The PDK used here is IHP SG13G2 with a modified .lib file: the timing, capacitance and power values were changed, while the .lef, .gds and wire RC files are unchanged. All results below are for the modified .lib, and differ from what the original PDK gives.

**src/rtl/mux2_rr_arbiter.sv**
```systemverilog
// Two-requester round-robin arbiter steering one valid/ready stream through a 2:1 select.
// Grants are held per packet (released on last) with a beat cap that forces rotation.
module mux2_rr_arbiter #(
    parameter int WIDTH     = 8,
    parameter int MAX_BURST = 4
) (
    input  logic             clk,
    input  logic             rst,
    input  logic             req0_valid,
    input  logic [WIDTH-1:0] req0_data,
    input  logic             req0_last,
    output logic             req0_ready,
    input  logic             req1_valid,
    input  logic [WIDTH-1:0] req1_data,
    input  logic             req1_last,
    output logic             req1_ready,
    output logic             out_valid,
    output logic [WIDTH-1:0] out_data,
    output logic             out_last,
    input  logic             out_ready,
    output logic             sel,
    output logic [1:0]       grant
);

    localparam int CW = $clog2(MAX_BURST + 1);

    typedef enum logic [1:0] {
        IDLE = 2'd0,
        GNT0 = 2'd1,
        GNT1 = 2'd2
    } state_t;

    state_t          state;
    logic [CW-1:0]   cnt;
    logic            last_served;

    logic [1:0]      vld;
    logic [1:0]      lst;
    logic            owner;
    logic            cur_valid;
    logic            cur_last;
    logic            xfer;
    logic [CW-1:0]   cnt_inc;
    logic            rel;

    assign vld = {req1_valid, req0_valid};
    assign lst = {req1_last, req0_last};

    assign grant     = {state == GNT1, state == GNT0};
    assign owner     = (state == GNT1);
    assign cur_valid = vld[owner];
    assign cur_last  = lst[owner];

    // Readies and valid are gated by rst so nothing handshakes during a reset cycle.
    assign out_valid  = !rst && (|grant) && cur_valid;
    assign req0_ready = !rst && grant[0] && out_ready;
    assign req1_ready = !rst && grant[1] && out_ready;

    assign out_data = sel ? req1_data : req0_data;
    assign out_last = (sel ? req1_last : req0_last) & (|grant);

    assign xfer    = out_valid && out_ready;
    assign cnt_inc = cnt + 1'b1;
    // A last beat that also hits the cap is still one release.
    assign rel     = xfer && (cur_last || (cnt_inc == CW'(MAX_BURST)));

    always_ff @(posedge clk) begin
        if (rst) begin
            state       <= IDLE;
            sel         <= 1'b0;
            cnt         <= '0;
            last_served <= 1'b1;
        end else begin
            case (state)
                IDLE: begin
                    if (vld == 2'b11) begin
                        if (last_served) begin
                            state <= GNT0;
                            sel   <= 1'b0;
                        end else begin
                            state <= GNT1;
                            sel   <= 1'b1;
                        end
                    end else if (vld[0]) begin
                        state <= GNT0;
                        sel   <= 1'b0;
                    end else if (vld[1]) begin
                        state <= GNT1;
                        sel   <= 1'b1;
                    end
                end
                GNT0, GNT1: begin
                    if (rel) begin
                        cnt         <= '0;
                        last_served <= owner;
                        // Hand straight to a waiting peer to avoid an idle bubble.
                        if (vld[!owner]) begin
                            state <= owner ? GNT0 : GNT1;
                            sel   <= !owner;
                        end else begin
                            state <= IDLE;
                        end
                    end else if (xfer) begin
                        cnt <= cnt_inc;
                    end
                end
                default: begin
                    state <= IDLE;
                    cnt   <= '0;
                end
            endcase
        end
    end

endmodule

```
**config.mk**
```make
export PLATFORM = ihp-sg13g2
export DESIGN_NAME = mux2_rr_arbiter
export DESIGN_NICKNAME = d
export VERILOG_FILES = /design/src/rtl/mux2_rr_arbiter.sv
export SDC_FILE = /design/constraint.sdc
export NUM_CORES = 1
export LEC_CHECK = 0
export BUFFER_PORTS_ARGS = -buffer_cell sg13g2_buf_2
export CORE_AREA = 18 18 81 84
export DETAILED_ROUTE_END_ITERATION = 10
export DIE_AREA = 0 0 99 102
export LIB_FILES = /design/modified/sg13g2_stdcell_typ_1p20V_25C.lib
export PLACE_DENSITY_LB_ADDON = 0.15
export SYNTH_ARGS = -nofsm -noshare
export SYNTH_HDL_FRONTEND = slang
export SYNTH_SLANG_ARGS = --single-unit
```
**constraint.sdc**
```tcl
create_clock -name clk -period 2.3 [get_ports clk]
set_clock_uncertainty 0.1 [all_clocks]
set_input_delay 0.23 -clock clk [delete_from_list [all_inputs] [get_ports clk]]
set_output_delay 0.23 -clock clk [all_outputs]
set_load 0.02 [all_outputs]
```
**ihp-sg13g2_excerpts/config.mk**
```make
# Some lines of ihp-sg13g2/config.mk
# The design's config.mk overrides what is set with ?=.
export DONT_USE_CELLS += \
sg13g2_lgcp_1 \
sg13g2_sighold \
sg13g2_slgcp_1 \
sg13g2_dfrbp_2
export IO_PLACER_V ?= Metal2
export IO_PLACER_H ?= Metal3
export MIN_ROUTING_LAYER    ?= Metal2
export MAX_ROUTING_LAYER    ?= Metal5
```
**ihp-sg13g2_excerpts/tech.lef**
```lef
# Some lines of ihp-sg13g2/lef/sg13g2_tech.lef
LAYER Metal1
  TYPE ROUTING ;
  DIRECTION HORIZONTAL ;
  PITCH 0.42 ;
  WIDTH 0.16 ;
END Metal1
LAYER Metal2
  TYPE ROUTING ;
  DIRECTION VERTICAL ;
  PITCH 0.48 ;
  WIDTH 0.20 ;
END Metal2
LAYER Metal3
  TYPE ROUTING ;
  DIRECTION HORIZONTAL ;
  PITCH 0.42 ;
  WIDTH 0.20 ;
END Metal3
LAYER Metal4
  TYPE ROUTING ;
  DIRECTION VERTICAL ;
  PITCH 0.48 ;
  WIDTH 0.20 ;
END Metal4
LAYER Metal5
  TYPE ROUTING ;
  DIRECTION HORIZONTAL ;
  PITCH 0.42 ;
  WIDTH 0.20 ;
END Metal5
# Some lines of ihp-sg13g2/lef/sg13g2_stdcell.lef
SITE CoreSite
  CLASS CORE ;
  SIZE 0.48 BY 3.78 ;
END CoreSite
```
**ihp-sg13g2_excerpts/setRC.tcl**
```tcl
# Some lines of ihp-sg13g2/setRC.tcl
# Resistance in kohm and capacitance in pF, per um of wire. Final timing uses extracted values instead.
set_layer_rc -layer Metal2 -resistance 2.53519E-03 -capacitance 1.69121E-04
set_layer_rc -layer Metal3 -resistance 1.54329E-03 -capacitance 1.82832E-04
set_layer_rc -layer Metal4 -resistance 6.31424E-04 -capacitance 1.66454E-04
set_layer_rc -layer Metal5 -resistance 6.84051E-04 -capacitance 8.57431E-05
set_wire_rc -signal -resistance 2.07259E-03 -capacitance 1.73072E-04
set_wire_rc -clock -resistance 2.48603E-03 -capacitance 1.44812E-04
```
**ihp-sg13g2_excerpts/modified/cells.lib**
```liberty
/* modified .lib: these are not the original PDK's values */
/* Excerpt of the modified library that the flow read. It holds, for a selection of cell families,
   the type with the most instances after synthesis of the first run. It also covers part of the
   worst setup path after layout of the first run. Delay tables are given for some arcs of that
   path, cut to the rows and columns near its slews and loads. Where several tables fit an arc's
   edges, the slowest sets its delay; tables that set no delay on this path are left out. The other
   tables are samples, cut to their first index points. Other cells, attributes and tables are
   omitted. */
/* /design/modified/sg13g2_stdcell_typ_1p20V_25C.lib (modified) */
library (sg13g2_stdcell_typ_1p20V_25C) {
  delay_model : table_lookup;
  capacitive_load_unit (1,pf);
  leakage_power_unit : "1pW";
  time_unit : "1ns";
  voltage_unit : "1V";
  input_threshold_pct_fall : 50;
  input_threshold_pct_rise : 50;
  nom_voltage : 1.2;
  output_threshold_pct_fall : 50;
  output_threshold_pct_rise : 50;
  slew_lower_threshold_pct_fall : 20;
  slew_lower_threshold_pct_rise : 20;
  slew_upper_threshold_pct_fall : 80;
  slew_upper_threshold_pct_rise : 80;
  power_lut_template (POWER_7x7ds1) {
    variable_1 : input_transition_time;
    variable_2 : total_output_net_capacitance;
  }
  lu_table_template (TIMING_DELAY_7x7ds1) {
    variable_1 : input_net_transition;
    variable_2 : total_output_net_capacitance;
  }
  power_lut_template (passive_POWER_7x1ds1) {
    variable_1 : input_transition_time;
  }
  cell (sg13g2_a21o_2) {
    area : 14.5152;
    pin (X) {
      direction : "output";
      function : "((A1*A2)+B1)";
      max_capacitance : 0.6;
      timing () {
        related_pin : "A1";
        timing_sense : positive_unate;
        timing_type : combinational;
        when : "!B1";
        cell_fall (TIMING_DELAY_7x7ds1) {
          index_1 ("0.0966, 0.174");
          index_2 ("0.001, 0.0468, 0.078");
          values ( \
            "0.105751, 0.160934, 0.187857", \
            "0.122192, 0.178457, 0.205467" \
          );
        }
      }
    }
    pin (A1) {
      direction : "input";
      capacitance : 0.00310164;
      rise_capacitance : 0.00306516;
      fall_capacitance : 0.00313813;
    }
    pin (A2) {
      direction : "input";
      capacitance : 0.00309485;
      rise_capacitance : 0.00312381;
      fall_capacitance : 0.00306588;
    }
    pin (B1) {
      direction : "input";
      capacitance : 0.00294093;
      rise_capacitance : 0.00299094;
      fall_capacitance : 0.00289092;
    }
  }
  cell (sg13g2_a21oi_1) {
    area : 9.072;
    cell_leakage_power : 138.517;
    pin (Y) {
      direction : "output";
      function : "!((A1*A2)+B1)";
      max_capacitance : 0.3;
      internal_power () {
        related_pin : "B1";
        rise_power (POWER_7x7ds1) {
          index_1 ("0.0186, 0.0966");
          index_2 ("0.001, 0.0234, 0.039");
          values ( \
            "0.00295441, 0.00354387, 0.00348949", \
            "0.0028761, 0.00321601, 0.00327929" \
          );
        }
      }
    }
    pin (A1) {
      direction : "input";
      capacitance : 0.00322489;
      rise_capacitance : 0.00319493;
      fall_capacitance : 0.00325485;
    }
    pin (A2) {
      direction : "input";
      capacitance : 0.00326295;
      rise_capacitance : 0.00331253;
      fall_capacitance : 0.00321338;
    }
    pin (B1) {
      direction : "input";
      capacitance : 0.00307977;
      rise_capacitance : 0.00315522;
      fall_capacitance : 0.00300434;
    }
  }
  cell (sg13g2_a221oi_1) {
    area : 14.5152;
    pin (Y) {
      direction : "output";
      function : "!((A1*A2)+(B1*B2)+C1)";
      max_capacitance : 0.3;
      timing () {
        related_pin : "A2";
        timing_sense : negative_unate;
        timing_type : combinational;
        when : "(A1 * B1 * !B2 * !C1)";
        cell_rise (TIMING_DELAY_7x7ds1) {
          index_1 ("0.0186, 0.0966");
          index_2 ("0.001, 0.0234, 0.039");
          values ( \
            "0.0854071, 0.229161, 0.327966", \
            "0.107199, 0.251858, 0.350813" \
          );
        }
      }
    }
    pin (A1) {
      direction : "input";
      capacitance : 0.00317421;
      rise_capacitance : 0.00314714;
      fall_capacitance : 0.00320128;
    }
    pin (A2) {
      direction : "input";
      capacitance : 0.00321264;
      rise_capacitance : 0.00326431;
      fall_capacitance : 0.00316098;
    }
    pin (B1) {
      direction : "input";
      capacitance : 0.00312925;
      rise_capacitance : 0.00312034;
      fall_capacitance : 0.00313815;
    }
    pin (B2) {
      direction : "input";
      capacitance : 0.00323203;
      rise_capacitance : 0.00330122;
      fall_capacitance : 0.00316286;
    }
    pin (C1) {
      direction : "input";
      capacitance : 0.00305581;
      rise_capacitance : 0.00313871;
      fall_capacitance : 0.00297292;
    }
  }
  cell (sg13g2_a22oi_1) {
    area : 10.8486;
    pin (Y) {
      direction : "output";
      function : "!((A1*A2)+(B1*B2))";
      max_capacitance : 0.3;
      timing () {
        related_pin : "B1";
        timing_sense : negative_unate;
        timing_type : combinational;
        when : "(A1 * !A2)";
        cell_fall (TIMING_DELAY_7x7ds1) {
          index_1 ("0.0186, 0.0966");
          index_2 ("0.001, 0.0234, 0.039");
          values ( \
            "0.0282884, 0.0954166, 0.141438", \
            "0.0468532, 0.122238, 0.168796" \
          );
        }
      }
    }
    pin (A1) {
      direction : "input";
      capacitance : 0.00332086;
      rise_capacitance : 0.00329621;
      fall_capacitance : 0.00334552;
    }
    pin (A2) {
      direction : "input";
      capacitance : 0.00331239;
      rise_capacitance : 0.00336735;
      fall_capacitance : 0.00325743;
    }
    pin (B1) {
      direction : "input";
      capacitance : 0.00325052;
      rise_capacitance : 0.0033973;
      fall_capacitance : 0.00310375;
    }
    pin (B2) {
      direction : "input";
      capacitance : 0.00322647;
      rise_capacitance : 0.00329431;
      fall_capacitance : 0.00315864;
    }
  }
  cell (sg13g2_and2_1) {
    area : 9.072;
    cell_leakage_power : 167.884;
    pin (X) {
      direction : "output";
      function : "(A*B)";
      max_capacitance : 0.3;
      timing () {
        related_pin : "A";
        timing_sense : positive_unate;
        timing_type : combinational;
        cell_rise (TIMING_DELAY_7x7ds1) {
          index_1 ("0.0186, 0.0966, 0.174");
          index_2 ("0.001, 0.0234, 0.039");
          values ( \
            "0.0391155, 0.0796984, 0.105483", \
            "0.0581074, 0.0992645, 0.125004", \
            "0.0705705, 0.112215, 0.138088" \
          );
        }
      }
    }
    pin (A) {
      direction : "input";
      capacitance : 0.0029748;
      rise_capacitance : 0.00297691;
      fall_capacitance : 0.00297267;
    }
    pin (B) {
      direction : "input";
      capacitance : 0.00296726;
      rise_capacitance : 0.00302971;
      fall_capacitance : 0.00290481;
    }
  }
  cell (sg13g2_buf_1) {
    area : 7.2576;
    cell_leakage_power : 188.642;
    pin (X) {
      direction : "output";
      function : "A";
      max_capacitance : 0.3;
    }
    pin (A) {
      direction : "input";
      capacitance : 0.00285187;
      rise_capacitance : 0.00288884;
      fall_capacitance : 0.0028149;
    }
  }
  cell (sg13g2_buf_2) {
    area : 9.072;
    pin (X) {
      direction : "output";
      function : "A";
      max_capacitance : 0.6;
      timing () {
        related_pin : "A";
        timing_sense : positive_unate;
        timing_type : combinational;
        cell_rise (TIMING_DELAY_7x7ds1) {
          index_1 ("0.0186, 0.0966");
          index_2 ("0.001, 0.0468");
          values ( \
            "0.033641, 0.0757212", \
            "0.056105, 0.0988338" \
          );
        }
      }
    }
    pin (A) {
      direction : "input";
      capacitance : 0.00330027;
      rise_capacitance : 0.00335538;
      fall_capacitance : 0.00324516;
    }
  }
  cell (sg13g2_dfrbpq_1) {
    area : 48.9888;
    cell_leakage_power : 525.831;
    pin (Q) {
      direction : "output";
      function : "IQ";
      max_capacitance : 0.3;
      timing () {
        related_pin : "CLK";
        timing_sense : non_unate;
        timing_type : rising_edge;
        cell_rise (TIMING_DELAY_7x7ds1) {
          index_1 ("0.0186, 0.0966");
          index_2 ("0.001, 0.0234, 0.039");
          values ( \
            "0.0953503, 0.135149, 0.161572", \
            "0.118269, 0.158418, 0.184912" \
          );
        }
      }
    }
    pin (CLK) {
      direction : "input";
      capacitance : 0.00324053;
      rise_capacitance : 0.00347414;
      fall_capacitance : 0.00296797;
      internal_power () {
        rise_power (passive_POWER_7x1ds1) {
          index_1 ("0.0186, 0.0966");
          values ( \
            "0.0117096, 0.0113001" \
          );
        }
      }
    }
    pin (D) {
      direction : "input";
      capacitance : 0.00166096;
      rise_capacitance : 0.00164915;
      fall_capacitance : 0.00167277;
    }
    pin (RESET_B) {
      direction : "input";
      capacitance : 0.00595139;
      rise_capacitance : 0.00596301;
      fall_capacitance : 0.0059417;
    }
    ff (IQ,IQN) {
      clear : "RESET_B'";
      clocked_on : "CLK";
      next_state : "D";
    }
  }
  cell (sg13g2_inv_1) {
    area : 5.4432;
    cell_leakage_power : 98.285;
    pin (Y) {
      direction : "output";
      function : "!(A)";
      max_capacitance : 0.3;
      timing () {
        related_pin : "A";
        timing_sense : negative_unate;
        timing_type : combinational;
        cell_rise (TIMING_DELAY_7x7ds1) {
          index_1 ("0.0186, 0.0966, 0.174");
          index_2 ("0.001, 0.0234, 0.039");
          values ( \
            "0.0170687, 0.0704644, 0.106354", \
            "0.0330617, 0.105725, 0.143044", \
            "0.0410512, 0.133655, 0.175327" \
          );
        }
      }
    }
    pin (A) {
      direction : "input";
      capacitance : 0.00361299;
      rise_capacitance : 0.00367819;
      fall_capacitance : 0.00354779;
    }
  }
  cell (sg13g2_mux2_1) {
    area : 18.144;
    cell_leakage_power : 433.557;
    pin (X) {
      direction : "output";
      function : "(!S*A0)+(S*A1)";
      max_capacitance : 0.3;
      timing () {
        related_pin : "A0";
        timing_sense : positive_unate;
        timing_type : combinational;
        cell_rise (TIMING_DELAY_7x7ds1) {
          index_1 ("0.0186, 0.0966");
          index_2 ("0.001, 0.0234");
          values ( \
            "0.06221, 0.117818", \
            "0.0901744, 0.146045" \
          );
        }
      }
      internal_power () {
        related_pin : "S";
        rise_power (POWER_7x7ds1) {
          index_1 ("0.0186, 0.0966");
          index_2 ("0.001, 0.0234");
          values ( \
            "0.0118906, 0.0123892", \
            "0.0117709, 0.0122442" \
          );
        }
      }
    }
    pin (A0) {
      direction : "input";
      capacitance : 0.00369813;
      rise_capacitance : 0.0037546;
      fall_capacitance : 0.00364165;
    }
    pin (A1) {
      direction : "input";
      capacitance : 0.00383653;
      rise_capacitance : 0.00389278;
      fall_capacitance : 0.00378029;
    }
    pin (S) {
      direction : "input";
      capacitance : 0.00671691;
      rise_capacitance : 0.00677846;
      fall_capacitance : 0.00665536;
    }
  }
  cell (sg13g2_nand2_1) {
    area : 7.2576;
    cell_leakage_power : 97.4947;
    pin (Y) {
      direction : "output";
      function : "!(A*B)";
      max_capacitance : 0.3;
      timing () {
        related_pin : "A";
        timing_sense : negative_unate;
        timing_type : combinational;
        cell_rise (TIMING_DELAY_7x7ds1) {
          index_1 ("0.0186, 0.0966");
          index_2 ("0.001, 0.0234, 0.039");
          values ( \
            "0.0129493, 0.0495104, 0.0741547", \
            "0.0249122, 0.0738224, 0.0993459" \
          );
        }
      }
    }
    pin (A) {
      direction : "input";
      capacitance : 0.00354969;
      rise_capacitance : 0.003601;
      fall_capacitance : 0.00349839;
    }
    pin (B) {
      direction : "input";
      capacitance : 0.00366309;
      rise_capacitance : 0.00380812;
      fall_capacitance : 0.00351805;
    }
  }
  cell (sg13g2_nor2_1) {
    area : 7.2576;
    cell_leakage_power : 121.068;
    pin (Y) {
      direction : "output";
      function : "!(A+B)";
      max_capacitance : 0.3;
    }
    pin (A) {
      direction : "input";
      capacitance : 0.00346638;
      rise_capacitance : 0.00343389;
      fall_capacitance : 0.00349887;
    }
    pin (B) {
      direction : "input";
      capacitance : 0.00332773;
      rise_capacitance : 0.00341176;
      fall_capacitance : 0.00324369;
    }
  }
  cell (sg13g2_nor2b_2) {
    area : 12.7008;
    pin (Y) {
      direction : "output";
      function : "!(A+!B_N)";
      max_capacitance : 0.6;
      timing () {
        related_pin : "B_N";
        timing_sense : positive_unate;
        timing_type : combinational;
        cell_rise (TIMING_DELAY_7x7ds1) {
          index_1 ("0.0186, 0.0966");
          index_2 ("0.001, 0.0468");
          values ( \
            "0.0793429, 0.216122", \
            "0.11775, 0.254648" \
          );
        }
      }
    }
    pin (A) {
      direction : "input";
      capacitance : 0.00646568;
      rise_capacitance : 0.0066439;
      fall_capacitance : 0.00628748;
    }
    pin (B_N) {
      direction : "input";
      capacitance : 0.00305574;
      rise_capacitance : 0.00310652;
      fall_capacitance : 0.00300495;
    }
  }
  cell (sg13g2_o21ai_1) {
    area : 9.072;
    cell_leakage_power : 183.628;
    pin (Y) {
      direction : "output";
      function : "!((A1+A2)*B1)";
      max_capacitance : 0.3;
      timing () {
        related_pin : "A1";
        timing_sense : negative_unate;
        timing_type : combinational;
        cell_rise (TIMING_DELAY_7x7ds1) {
          index_1 ("0.0186, 0.0966, 0.174");
          index_2 ("0.001, 0.0234");
          values ( \
            "0.0447838, 0.14983", \
            "0.0638834, 0.171541", \
            "0.0763023, 0.190123" \
          );
        }
      }
    }
    pin (A1) {
      direction : "input";
      capacitance : 0.00441673;
      rise_capacitance : 0.00453808;
      fall_capacitance : 0.00429539;
    }
    pin (A2) {
      direction : "input";
      capacitance : 0.00437619;
      rise_capacitance : 0.00462108;
      fall_capacitance : 0.00413129;
    }
    pin (B1) {
      direction : "input";
      capacitance : 0.00420462;
      rise_capacitance : 0.0043225;
      fall_capacitance : 0.00408673;
    }
  }
  cell (sg13g2_or2_1) {
    area : 9.072;
    cell_leakage_power : 167.747;
    pin (X) {
      direction : "output";
      function : "(A+B)";
      max_capacitance : 0.3;
      timing () {
        related_pin : "A";
        timing_sense : positive_unate;
        timing_type : combinational;
        cell_rise (TIMING_DELAY_7x7ds1) {
          index_1 ("0.0186, 0.0966, 0.174");
          index_2 ("0.001, 0.0234");
          values ( \
            "0.060876, 0.132128", \
            "0.101013, 0.17283", \
            "0.126897, 0.199653" \
          );
        }
      }
    }
    pin (A) {
      direction : "input";
      capacitance : 0.00323406;
      rise_capacitance : 0.00322168;
      fall_capacitance : 0.00324643;
    }
    pin (B) {
      direction : "input";
      capacitance : 0.00300923;
      rise_capacitance : 0.00307714;
      fall_capacitance : 0.0029413;
    }
  }
  cell (sg13g2_tiehi) {
    area : 7.2576;
    cell_leakage_power : 62.1307;
    pin (L_HI) {
      direction : "output";
      function : "1";
    }
  }
}
```
# results with the modified .lib
# The excerpt's cells in the synthesized netlist of the first run
[synth_cells_by_type]
columns = ["cell_type", "count", "area_um2"]
rows = [
  ["mux2_1", 9, 163.3],
  ["a21oi_1", 8, 72.6],
  ["nand2_1", 8, 58.1],
  ["nor2_1", 8, 58.1],
  ["dfrbpq_1", 7, 342.9],
  ["inv_1", 6, 32.7],
  ["a22oi_1", 5, 54.2],
  ["o21ai_1", 5, 45.4],
  ["buf_1", 3, 21.8],
  ["a221oi_1", 2, 29.0],
  ["and2_1", 2, 18.1],
  ["or2_1", 2, 18.1],
  ["a21o_2", 1, 14.5],
  ["nor2b_2", 1, 12.7],
  ["buf_2", 1, 9.1],
  ["tiehi", 1, 7.3],
  ["other types (11)", 23, 279.4],
  ["all cells", 92, 1237.2],
]

# Slew, load and delay along the final worst setup path of the first run
# Extracted parasitics: loads include the wires, and delays are computed at the effective capacitance, not at the whole load.
[layout_launch]
path_type = "input to register"
input_arrival_ns = 0.2300
[layout_arcs]
columns = ["cell_type", "pins", "edge_in_out", "input_wire_delay_ns", "in_slew_ns", "load_cap_pF", "cell_delay_ns"]
rows = [
  ["buf_2", "A to X", "rise to rise", 0.0001, 0.0001, 0.0084, 0.0351],
  ["nor2b_2", "B_N to Y", "rise to rise", 0.0001, 0.0166, 0.0136, 0.1159],
  ["a22oi_1", "B1 to Y", "rise to fall", 0.0001, 0.0733, 0.0225, 0.1109],
  ["a21o_2", "A1 to X", "fall to fall", 0.0003, 0.1104, 0.0143, 0.1246],
  ["a221oi_1", "A2 to Y", "fall to rise", 0.0002, 0.0330, 0.0134, 0.1693],
  ["nor4_2", "B to Y", "rise to fall", 0.0002, 0.1629, 0.0037, 0.0823],
]
[layout_path_end]
arrival_ns = 0.8690
required_ns = 2.2137
setup_slack_ns = 1.3446

# results with the modified .lib
==> run metrics, run 1 <==
clock network fraction of total power=0.118; Die X=99 um; DRT Pass-1 Iters=4; slowest stage delay, CP=between 150 and 200 ps; worst hold slack=about 110 ps; PwrDens=314.1 mW/mm^2; Post-CTS Setup Inserts=0; crit-path max FO=5; gr usage total=0.04161; Row Count=17; synth unique cells=27; number of I/O port buffers=37; Comb power frac=0.462; via/cell ratio=around 5.4; total negative slack=0 ps; minimum clock period=955.4 ps; leakage=approximately 170 nW; post-detail-place hpwl=2648 um; startpoint class of the critical path=input port; Area Overhead vs Synth=29.77%; Synth Register Bits=7; total die area=0.01010 mm^2; Final Setup Violations=0; die height=around 100 um; CTS Buffer Depth=2; max_cap viols=0; Clock Latency Late Sink=90 ps; Setup CP Type=input port to flip-flop; remaining antenna violation count=0; Metal2 WL=1291 um; Worst Path Arrival=870 ps; Switching Power=0.1749 mW; initial antenna violation count=0; 1st-iter DRT viols=53; RD Place Congestion=about 0.46; max layer used=Metal4; vias in the first global route=786; Top Ports=38; total chip power=0.5044 mW; Crit-path slowest cell=a221oi_1; Final Hold Vio Count=0; post-route clock period utilization=0.4154; placed cell areas=0.001569 mm^2; area of the core=0.004010 mm^2; power share of the sequential group=0.420; wire length on Metal3=between 1500 and 2000 um; Final #Nets=162; aggregate global routing overflow=0; CP Capture Type=flip-flop; worst ir drop on vdd=between 2 and 2.5 mV; worst path required time=2210 ps; Synth Cell Area=0.001237 mm^2; largest net degree at the start of global routing=9; max-fanout violation count=0; cts bufs inserted=3; most common cell after layout, fill and taps aside=buf_2; CTS sink cnt=7; synthesis warning total=1; Non-Filler Cell Area, Final=0.001606 mm^2; Internal=roughly 0.33 mW; Max Freq=1.047 GHz; Hold Buf Count CTS=0; H-tree Lvls=1; Wirelength per Cell=22.01 um; unrepaired setup endpoints after global routing=no; slew margin rel.=0.9350; Final Util=0.4005; ANT cells=0; switching fraction of total power=0.3468; slew at the pin closest to its max-slew limit=around 160 ps; count of pins over their slew limit=0; share of post-route cells with drive strength above 1=0.3333; Seq/Total Area, Yosys=0.2772; Resize count post-CTS=0; CTS tree=done; global-route wire length before repair=between 4000 and 5000 um; Tap Cells=0; Syn Inst Count=just over 90; HP Class=flip-flop to flip-flop; residual DRC count=0; Avg Cell Area, Syn=13.45 um^2; root buffer cell=buf_2; Via Count=about 750; status=finished, final reports clean; most frequent cells in the layout=buf_2, mux2_1, nand2_1, nor2_1, a21oi_1; Routed WL=between 3000 and 4000 um; Starting Density=0.3086; routed length on Metal4=23 um; sequence of cells on the critical path=buf_2, nor2b_2, a22oi_1, a21o_2, a221oi_1, nor4_2; clock transition at the registers of the reported paths=approximately 30 ps
-- synth_stat cells, drive strengths merged --
cell	n	area share
and2	2	0.015
o21ai	5	0.037
inv	7	0.032
a22oi	5	0.044
nor4	1	0.018
tiehi	1	0.0059
nand3b	4	0.041
nand4	1	0.0088
a21o	2	0.022
or2	2	0.015
nor2b	5	0.040
nor3	1	0.0073
a21oi	8	0.059
nand3	3	0.022
a221oi	2	0.023
mux2	9	0.13
dfrbpq	7	0.28
buf	5	0.062
and3	1	0.010
nor2	8	0.047
nand2b	5	0.037
nand2	8	0.047
-- flip-flops by register name, indices dropped and copies added, names as in the netlist --
register,flops
state,2
sel,1
cnt,3
last_served,1
-- final cells by class --
cell class,instances,area (um^2)
Timing Repair Buffer,41,364.7
Tie cell,7,50.80
Multi-Input combinational cell,72,771.1
Inverter,7,39.92
Sequential cell,7,342.9
Clock buffer,4,36.29
Fill cell,280,2404
-- kinds of logic after synthesis --
group	after synthesis	share of synthesized area
AND/OR/NAND/NOR	41	0.3065
flip-flops	7	0.2772
buffers and inverters	12	0.09386
multiplexers	9	0.1320
other	1	0.005866
AO/OA/AOI/OAI	22	0.1846
-- worst max-delay path: cells and delay by family --
kind | cells | cell delay [ps]
AOI/OAI and AO/OA | 3 | 400
buffers and inverters | 1 | 40
and+or+nand+nor | 2 | 200
-- metal layers --
layer   vias up  GRT usage
Metal5        -          0
Metal4        0          0
Metal3        4    0.07804
Metal2      338    0.08886
Metal1      409          -
-- path summary, 6_finish.rpt --
| check | from | end | slack (ps) | cells after the start |
|---|---|---|---|---|
| worst max-delay path | out_ready | cnt[1]$_SDFFE_PP0P_ | 1340 | 6 |
| worst max register to register | state[0]$_SDFFE_PP0P_ | cnt[1]$_SDFFE_PP0P_ | 1360 | 6 |
| worst min-delay path | state[1]$_SDFFE_PP0P_ | cnt[0]$_SDFFE_PP0P_ | 110 | 2 |
| worst min register to register | state[1]$_SDFFE_PP0P_ | cnt[0]$_SDFFE_PP0P_ | 110 | 2 |
-- power groups by stage --
stage                     combinational [mW]  clock (mW)  sequential, mW
after floorplan                        0.184           0           0.208
after global placement                 0.234           0           0.214
after detailed placement               0.234           0           0.213
after CTS                              0.235      0.0619           0.212
after global routing                   0.253      0.0683           0.214
final                                  0.233      0.0594           0.212
-- per-stage QoR --
| step | worst slack (ps) | cells |
|---|---|---|
| 6_report | 1345 | 138 |
| 5_1_grt | 1304 | 138 |
| 4_1_cts | 1362 | 138 |
| 3_5_place_dp | 1269 | 134 |
| 3_3_place_gp | 1288 | 134 |
| 2_1_floorplan | 1375 | 98 |
Power figures use the tool's default switching activity.
==> run 2, diff against run 1 <==
--- a/config.mk
+++ b/config.mk
@@ -5,6 +5,7 @@
 export SDC_FILE = /design/constraint.sdc
 export NUM_CORES = 1
 export LEC_CHECK = 0
+export ABC_AREA = 1
 export BUFFER_PORTS_ARGS = -buffer_cell sg13g2_buf_2
 export CORE_AREA = 18 18 81 84
 export DETAILED_ROUTE_END_ITERATION = 10
==> constraint.sdc (replaced) <==
create_clock -name clk -period 0.96 [get_ports clk]
set_clock_uncertainty 0.1 [all_clocks]
set_input_delay 0.096 -clock clk [delete_from_list [all_inputs] [get_ports clk]]
set_output_delay 0.096 -clock clk [all_outputs]
set_load 0.02 [all_outputs]
# results with the modified .lib
==> run metrics, run 2 <==
pre-CTS setup slack=236.6 ps (-1032 ps); routed length on Metal4=8 um (-65%); cts bufs inserted=3 (unchanged); Seq/Total Area, Yosys=0.3150 (+0.03783); residual DRC count=0 (unchanged); slew margin rel.=0.9394 (+0.004345); Synth Cell Area=0.001089 mm^2 (-12%); root buffer cell=buf_2; CTS Buffer Depth=2 (unchanged); Max Freq=1.225 GHz; startpoint class of the critical path=input port; Final Setup Violations=0 (unchanged); Row Count=17 (unchanged); Final Util=0.3769 (-0.02353); count of pins over their slew limit=0 (unchanged); synthesis warning total=1 (unchanged); PwrDens=1034 mW/mm^2 (+230%); most common cell after layout, fill and taps aside=buf_2; most frequent cells in the layout=buf_2, nand2_1, inv_1, nand3_1, mux2_1; die height=102 um (unchanged); Setup CP Type=input port to flip-flop; remaining antenna violation count=0 (unchanged); RD Place Congestion=0.4782 (+4.3%); total die area=0.01010 mm^2 (unchanged); total negative slack=0 ps (unchanged); ANT cells=0 (unchanged); clock transition at the registers of the reported paths=30 ps (about the same); global-route wire length before repair=4233 um (-9.8%); worst path required time=880 ps (-1330 ps); main area contributors after synthesis=dfrbpq_1, mux2_1, nand2_1, nand3_1, nand2_2; GRT Metal2 Usage=0.09356 (+0.004701); Final #Nets=156 (-3.7%); synth cell count leaders=nand2_1, inv_1, nand3_1; H-tree Lvls=1 (unchanged); top_reg_cell synth=dfrbpq_1; Tap Cells=0 (unchanged); aggregate global routing overflow=0 (unchanged); placed cell areas=0.001459 mm^2 (-7.1%); Metal4 Use GR=0 (unchanged); DRT Pass-1 Iters=4 (unchanged); area of the core=0.004010 mm^2 (unchanged); sequence of cells on the critical path=dlygate4sd3_1, buf_2, inv_4, nand2_2, inv_2, nand2_2, inv_2, nand2_2, nand2_2, nand3_1, a21oi_1; most frequent CP cell=nand2_2; CTS sink cnt=7 (unchanged); status=finished, final reports clean; leakage=180.8 nW (+4.8%); initial antenna violation count=0 (unchanged); Top Ports=38 (unchanged); Via Count=648 (-14%); max-fanout violation count=0 (unchanged); Most Used Layer, Global Route=Metal2; slew at the pin closest to its max-slew limit=152.0 ps (-10.89 ps); most frequent cell after synthesis=nand2_1; Largest regs=cnt (3), state (2); Routed WL=2629 um (-13%); Starting Density=0.2715 (-0.03710); Avg Cell Area, Syn=12.81 um^2 (-4.8%); gr usage total=0.03828 (-0.003338); share of the synthesized area in the top cell type=0.3150 (+0.03783); slowest stage delay, CP=220 ps (+50 ps); post-detail-place hpwl=2316 um (-13%); Crit-path slowest cell=dlygate4sd3_1; CTS tree=done; max_cap viols=0 (unchanged); Wirelength per Cell=19.92 um (-9.5%); unrepaired setup endpoints after global routing=no; PnR worst setup slack=143.5 ps (-1201 ps); Synth Register Bits=7 (unchanged); Final Hold Vio Count=0 (unchanged); Clock Latency Late Sink=90 ps (about the same); minimum clock period=around 800 ps; worst hold slack=71.16 ps (-35.06 ps); number of I/O port buffers=37 (unchanged); Post-CTS Setup Inserts=0 (unchanged); Metal3 usage=0.06243 (-0.01561); vias in the first global route=691 (-12%); dpl cells=127 (-5.2%); Syn Inst Count=85 (-7.6%); wire length on Metal3=1171 um (-32%); Non-Filler Cell Area, Final=0.001511 mm^2 (-5.9%); synth unique cells=18 (-33%); crit-path max FO=7 (+2); Largest register FFs=3 (unchanged); HP Class=flip-flop to flip-flop; 1st-iter DRT viols=31 (-42%); largest register by flop count=cnt; via/cell ratio=4.909 (-9.8%); Die X=99 um (unchanged); share of post-route cells with drive strength above 1=0.4015 (+0.06818); post-route clock period utilization=0.8506; worst ir drop on vdd=11.85 mV (+460%); Worst Path Arrival=730 ps (-140 ps); Metal2 WL=1449 um (+12%); largest net degree at the start of global routing=9 (unchanged); CP Capture Type=flip-flop; Area Overhead vs Synth=38.83%; cell taking the most area after synthesis=dfrbpq_1; Non-Filler Instances=132 (-4.3%); total chip power=1.563 mW (+210%)
==> run 2: final timing paths <==
path | startpoint | end | slack, ps | cells past startpoint
max reg2reg | state[0]$_SDFFE_PP0P_ | state[0]$_SDFFE_PP0P_ | 240 | 8
min | cnt[2]$_SDFFE_PP0P_ | cnt[2]$_SDFFE_PP0P_ | 70 | 2
min reg2reg | cnt[2]$_SDFFE_PP0P_ | cnt[2]$_SDFFE_PP0P_ | 70 | 2
max | rst | state[0]$_SDFFE_PP0P_ | 140 | 11
==> run 2: logic make-up (layout without fill, tap and decap cells) <==
logic type	after synthesis	in the layout	share of synthesized area
compound gates	9	9	0.08000
buf+inv	18	59	0.1200
flops	7	7	0.3150
mux	9	9	0.1500
other cells	1	7	0.006667
simple gates	41	41	0.3283
==> run 2: area by class of cell <==
cell class | instances | area (um^2)
clock buffer | 4 | 36.29
fill | 275 | 2498
inverter | 16 | 114.3
multi-input combinational | 59 | 607.8
sequential | 7 | 342.9
tie | 7 | 50.80
timing repair buffer | 39 | 359.3
==> run 2: where the power goes <==
group	total [mW]	switching, mW	internal, mW
Sequential	0.605	0.0892	0.516
Combinational	0.812	0.471	0.341
Clock	0.145	0.0762	0.0688
Total	1.56	0.637	0.926
==> run 2: critical path, delay by kind of cell <==
family | cells | cell delay [ps]
buffers and inverters | 5 | 380
AOI/OAI and AO/OA | 1 | 50
and+or+nand+nor | 5 | 220
==> run 2: timing repair <==
action | in CTS | in global routing
endpoints found under the setup margin | 0 | 0
endpoints found under the hold margin | 1 | 0
gates resized for setup | 0 | 0
hold buffers | 1 | 0
==> run 2: per-layer routing <==
| metal | part of all wire | vias to the layer above |
|---|---|---|
| Metal5 | 0 | - |
| Metal2 | 0.55 | 279 |
| Metal3 | 0.45 | 4 |
| Metal1 | - | 365 |
| Metal4 | 0.0030 | 0 |
==> run 3, diff against run 2 <==
--- a/config.mk
+++ b/config.mk
@@ -6,12 +6,13 @@
 export NUM_CORES = 1
 export LEC_CHECK = 0
 export ABC_AREA = 1
-export BUFFER_PORTS_ARGS = -buffer_cell sg13g2_buf_2
-export CORE_AREA = 18 18 81 84
+export CORE_AREA = 20 20 83 86
 export DETAILED_ROUTE_END_ITERATION = 10
-export DIE_AREA = 0 0 99 102
+export DIE_AREA = 0 0 103 106
+export DONT_BUFFER_PORTS = 1
 export LIB_FILES = /design/modified/sg13g2_stdcell_typ_1p20V_25C.lib
 export PLACE_DENSITY_LB_ADDON = 0.15
+export SLEW_MARGIN = 25
 export SYNTH_ARGS = -nofsm -noshare
 export SYNTH_HDL_FRONTEND = slang
 export SYNTH_SLANG_ARGS = --single-unit
# results with the modified .lib
==> run metrics, run 3 (synthesis results as in run 2) <==
residual DRC count=0 (unchanged); hold_sp=req0_valid; Crit-path slowest cell=dlygate4sd3_1; worst ir drop on vdd=8.564 mV (-28%); Reg2Reg Setup Slack=220 ps (-20 ps); worst path required time=760 ps (-120 ps); Most Used Layer, Global Route=Metal2; via/cell ratio=5.379 (+9.6%); root buffer cell=buf_2; post-route clock period utilization=0.8717 (+0.02112); Worst Path Arrival=640 ps (-90 ps); Buf/Inv on CP=2 (-3); Final Setup Violations=0 (unchanged); worst hold slack=42.51 ps (-28.65 ps); H-tree Lvls=1 (unchanged); max-fanout violation count=0 (unchanged); leakage=178.5 nW (-1.2%); HP Class=input port to flip-flop; placed cell areas=0.001125 mm^2 (-23%); sequence of cells on the critical path=dlygate4sd3_1, inv_4, nand2_2, nor2_1; global-route wire length before repair=3794 um (-10%); area of the core=0.003774 mm^2 (-5.9%); Setup CP Type=input port to output port; share of post-route cells with drive strength above 1=0.1789 (-0.2226); RD Place Congestion=0.4812 (+0.63%); CTS sink cnt=7 (unchanged); 1st-iter DRT viols=27 (-13%); Final #Nets=119 (-24%); Post-CTS Setup Inserts=0 (unchanged); Tap Cells=0 (unchanged); largest net degree at the start of global routing=9 (unchanged); Top Ports=38 (unchanged); slew at the pin closest to its max-slew limit=223.1 ps (+71.11 ps); crit-path max FO=7 (unchanged); die height=106 um (+3.9%); max_cap viols=0 (unchanged); aggregate global routing overflow=0 (unchanged); Largest register FFs=3 (unchanged); slowest stage delay, CP=260 ps (+40 ps); CP Capture Type=output port; number of I/O port buffers=0 (-100%); Clock Latency Late Sink=90 ps (about the same); Metal3 usage=0.04740 (-0.01503); slew margin rel.=0.9110 (-0.02836); kind of cell adding the most delay to the critical path=buffers and inverters; Starting Density=0.2885 (+0.01697); PwrDens=1226 mW/mm^2 (+19%); minimum clock period=836.8 ps (+20.28 ps); PnR worst setup slack=123.2 ps (-20.28 ps); post-detail-place hpwl=2257 um (-2.6%); Hold Buf Count CTS=1 (unchanged); Final Hold Vio Count=0 (unchanged); GRT Metal2 Usage=0.09241 (-0.001145); DRT Pass-1 Iters=3 (-1); most frequent cells in the layout=nand2_1, inv_1, nand3_1; startpoint class of the critical path=input port; cts bufs inserted=3 (unchanged); CTS tree=done; total negative slack=0 ps (unchanged); Wirelength per Cell=26.28 um (+32%); Area Overhead vs Synth=8.167%; Non-Filler Cell Area, Final=0.001178 mm^2 (-22%); Hold Crit Depth=4 (+2); initial antenna violation count=0 (unchanged); clock transition at the registers of the reported paths=30 ps (about the same); count of pins over their slew limit=0 (unchanged); Largest regs=cnt (3), state (2); vias in the first global route=555 (-20%); status=finished, final reports clean; FF-to-FF path depth=5 (-3); Routed WL=2497 um (-5.0%); total die area=0.01092 mm^2 (+8.1%); Final Util=0.3120 (-0.06490); unrepaired setup endpoints after global routing=no; CTS Buffer Depth=2 (unchanged); pre-CTS setup slack=232.3 ps (-4.300 ps); Endpoint, Worst Hold=sel$_SDFFE_PP0P_; reg2reg start=state[0]$_SDFFE_PP0P_; RR Endpoint=state[1]$_SDFFE_PP0P_; Metal4 Use GR=0 (unchanged); Max Freq=1.195 GHz (-2.4%); ANT cells=0 (unchanged); Row Count=16 (-1); Via Count=511 (-21%); remaining antenna violation count=0 (unchanged); gr usage total=0.03323 (-0.005043); largest register by flop count=cnt; Die X=103 um (+4.0%); most common cell after layout, fill and taps aside=nand2_1; Resize count post-CTS=0 (unchanged)
==> run 3: cell count changes in the layout (fill, tap and decap cells not counted) <==
cell	before	now
buf_1	1	0
buf_2	41	5
==> run 3: layer usage <==
metal | vias to the layer above | routed length (um)
Metal5 | - | 0
Metal4 | 0 | 0
Metal3 | 0 | 898
Metal2 | 222 | 1599
Metal1 | 289 | -
==> run 3: worst max path at each step <==
| stage | from | endpoint | cells past startpoint |
|---|---|---|---|
| CTS | rst | req1_ready | 4 |
| floorplan | state[0]$_SDFFE_PP0P_ | state[0]$_SDFFE_PP0P_ | 8 |
| global placement | state[0]$_SDFFE_PP0P_ | state[1]$_SDFFE_PP0P_ | 5 |
| finish | rst | req1_ready | 4 |
| global route | rst | state[0]$_SDFFE_PP0P_ | 10 |
| detailed placement | state[0]$_SDFFE_PP0P_ | sel$_SDFFE_PP0P_ | 5 |
==> run 3: tightest hold or removal path: cells and delay by family <==
kind | cells | cell delay (ps)
simple gates | 3 | 80
compound gates | 1 | 40
==> run 3: metrics by stage <==
stage,power (mW),std cells
finish,1.443,95
global route,1.548,95
CTS,1.464,95
detailed placement,1.307,90
global placement,1.313,90
floorplan,1.199,91
==> run 3: cell type report <==
| type | instances | area [um^2] |
|---|---|---|
| Fill cell | 271 | 2596 |
| Multi-Input combinational cell | 59 | 607.8 |
| Sequential cell | 7 | 342.9 |
| Inverter | 16 | 114.3 |
| Tie cell | 7 | 50.80 |
| Clock buffer | 4 | 36.29 |
| Timing Repair Buffer | 2 | 25.40 |
==> run 3: power by group <==
group          total (mW)  internal [mW]  switching (mW)
Clock               0.149         0.0689          0.0796
Sequential          0.615          0.516          0.0988
Combinational       0.680          0.258           0.422
Total                1.44          0.842           0.601
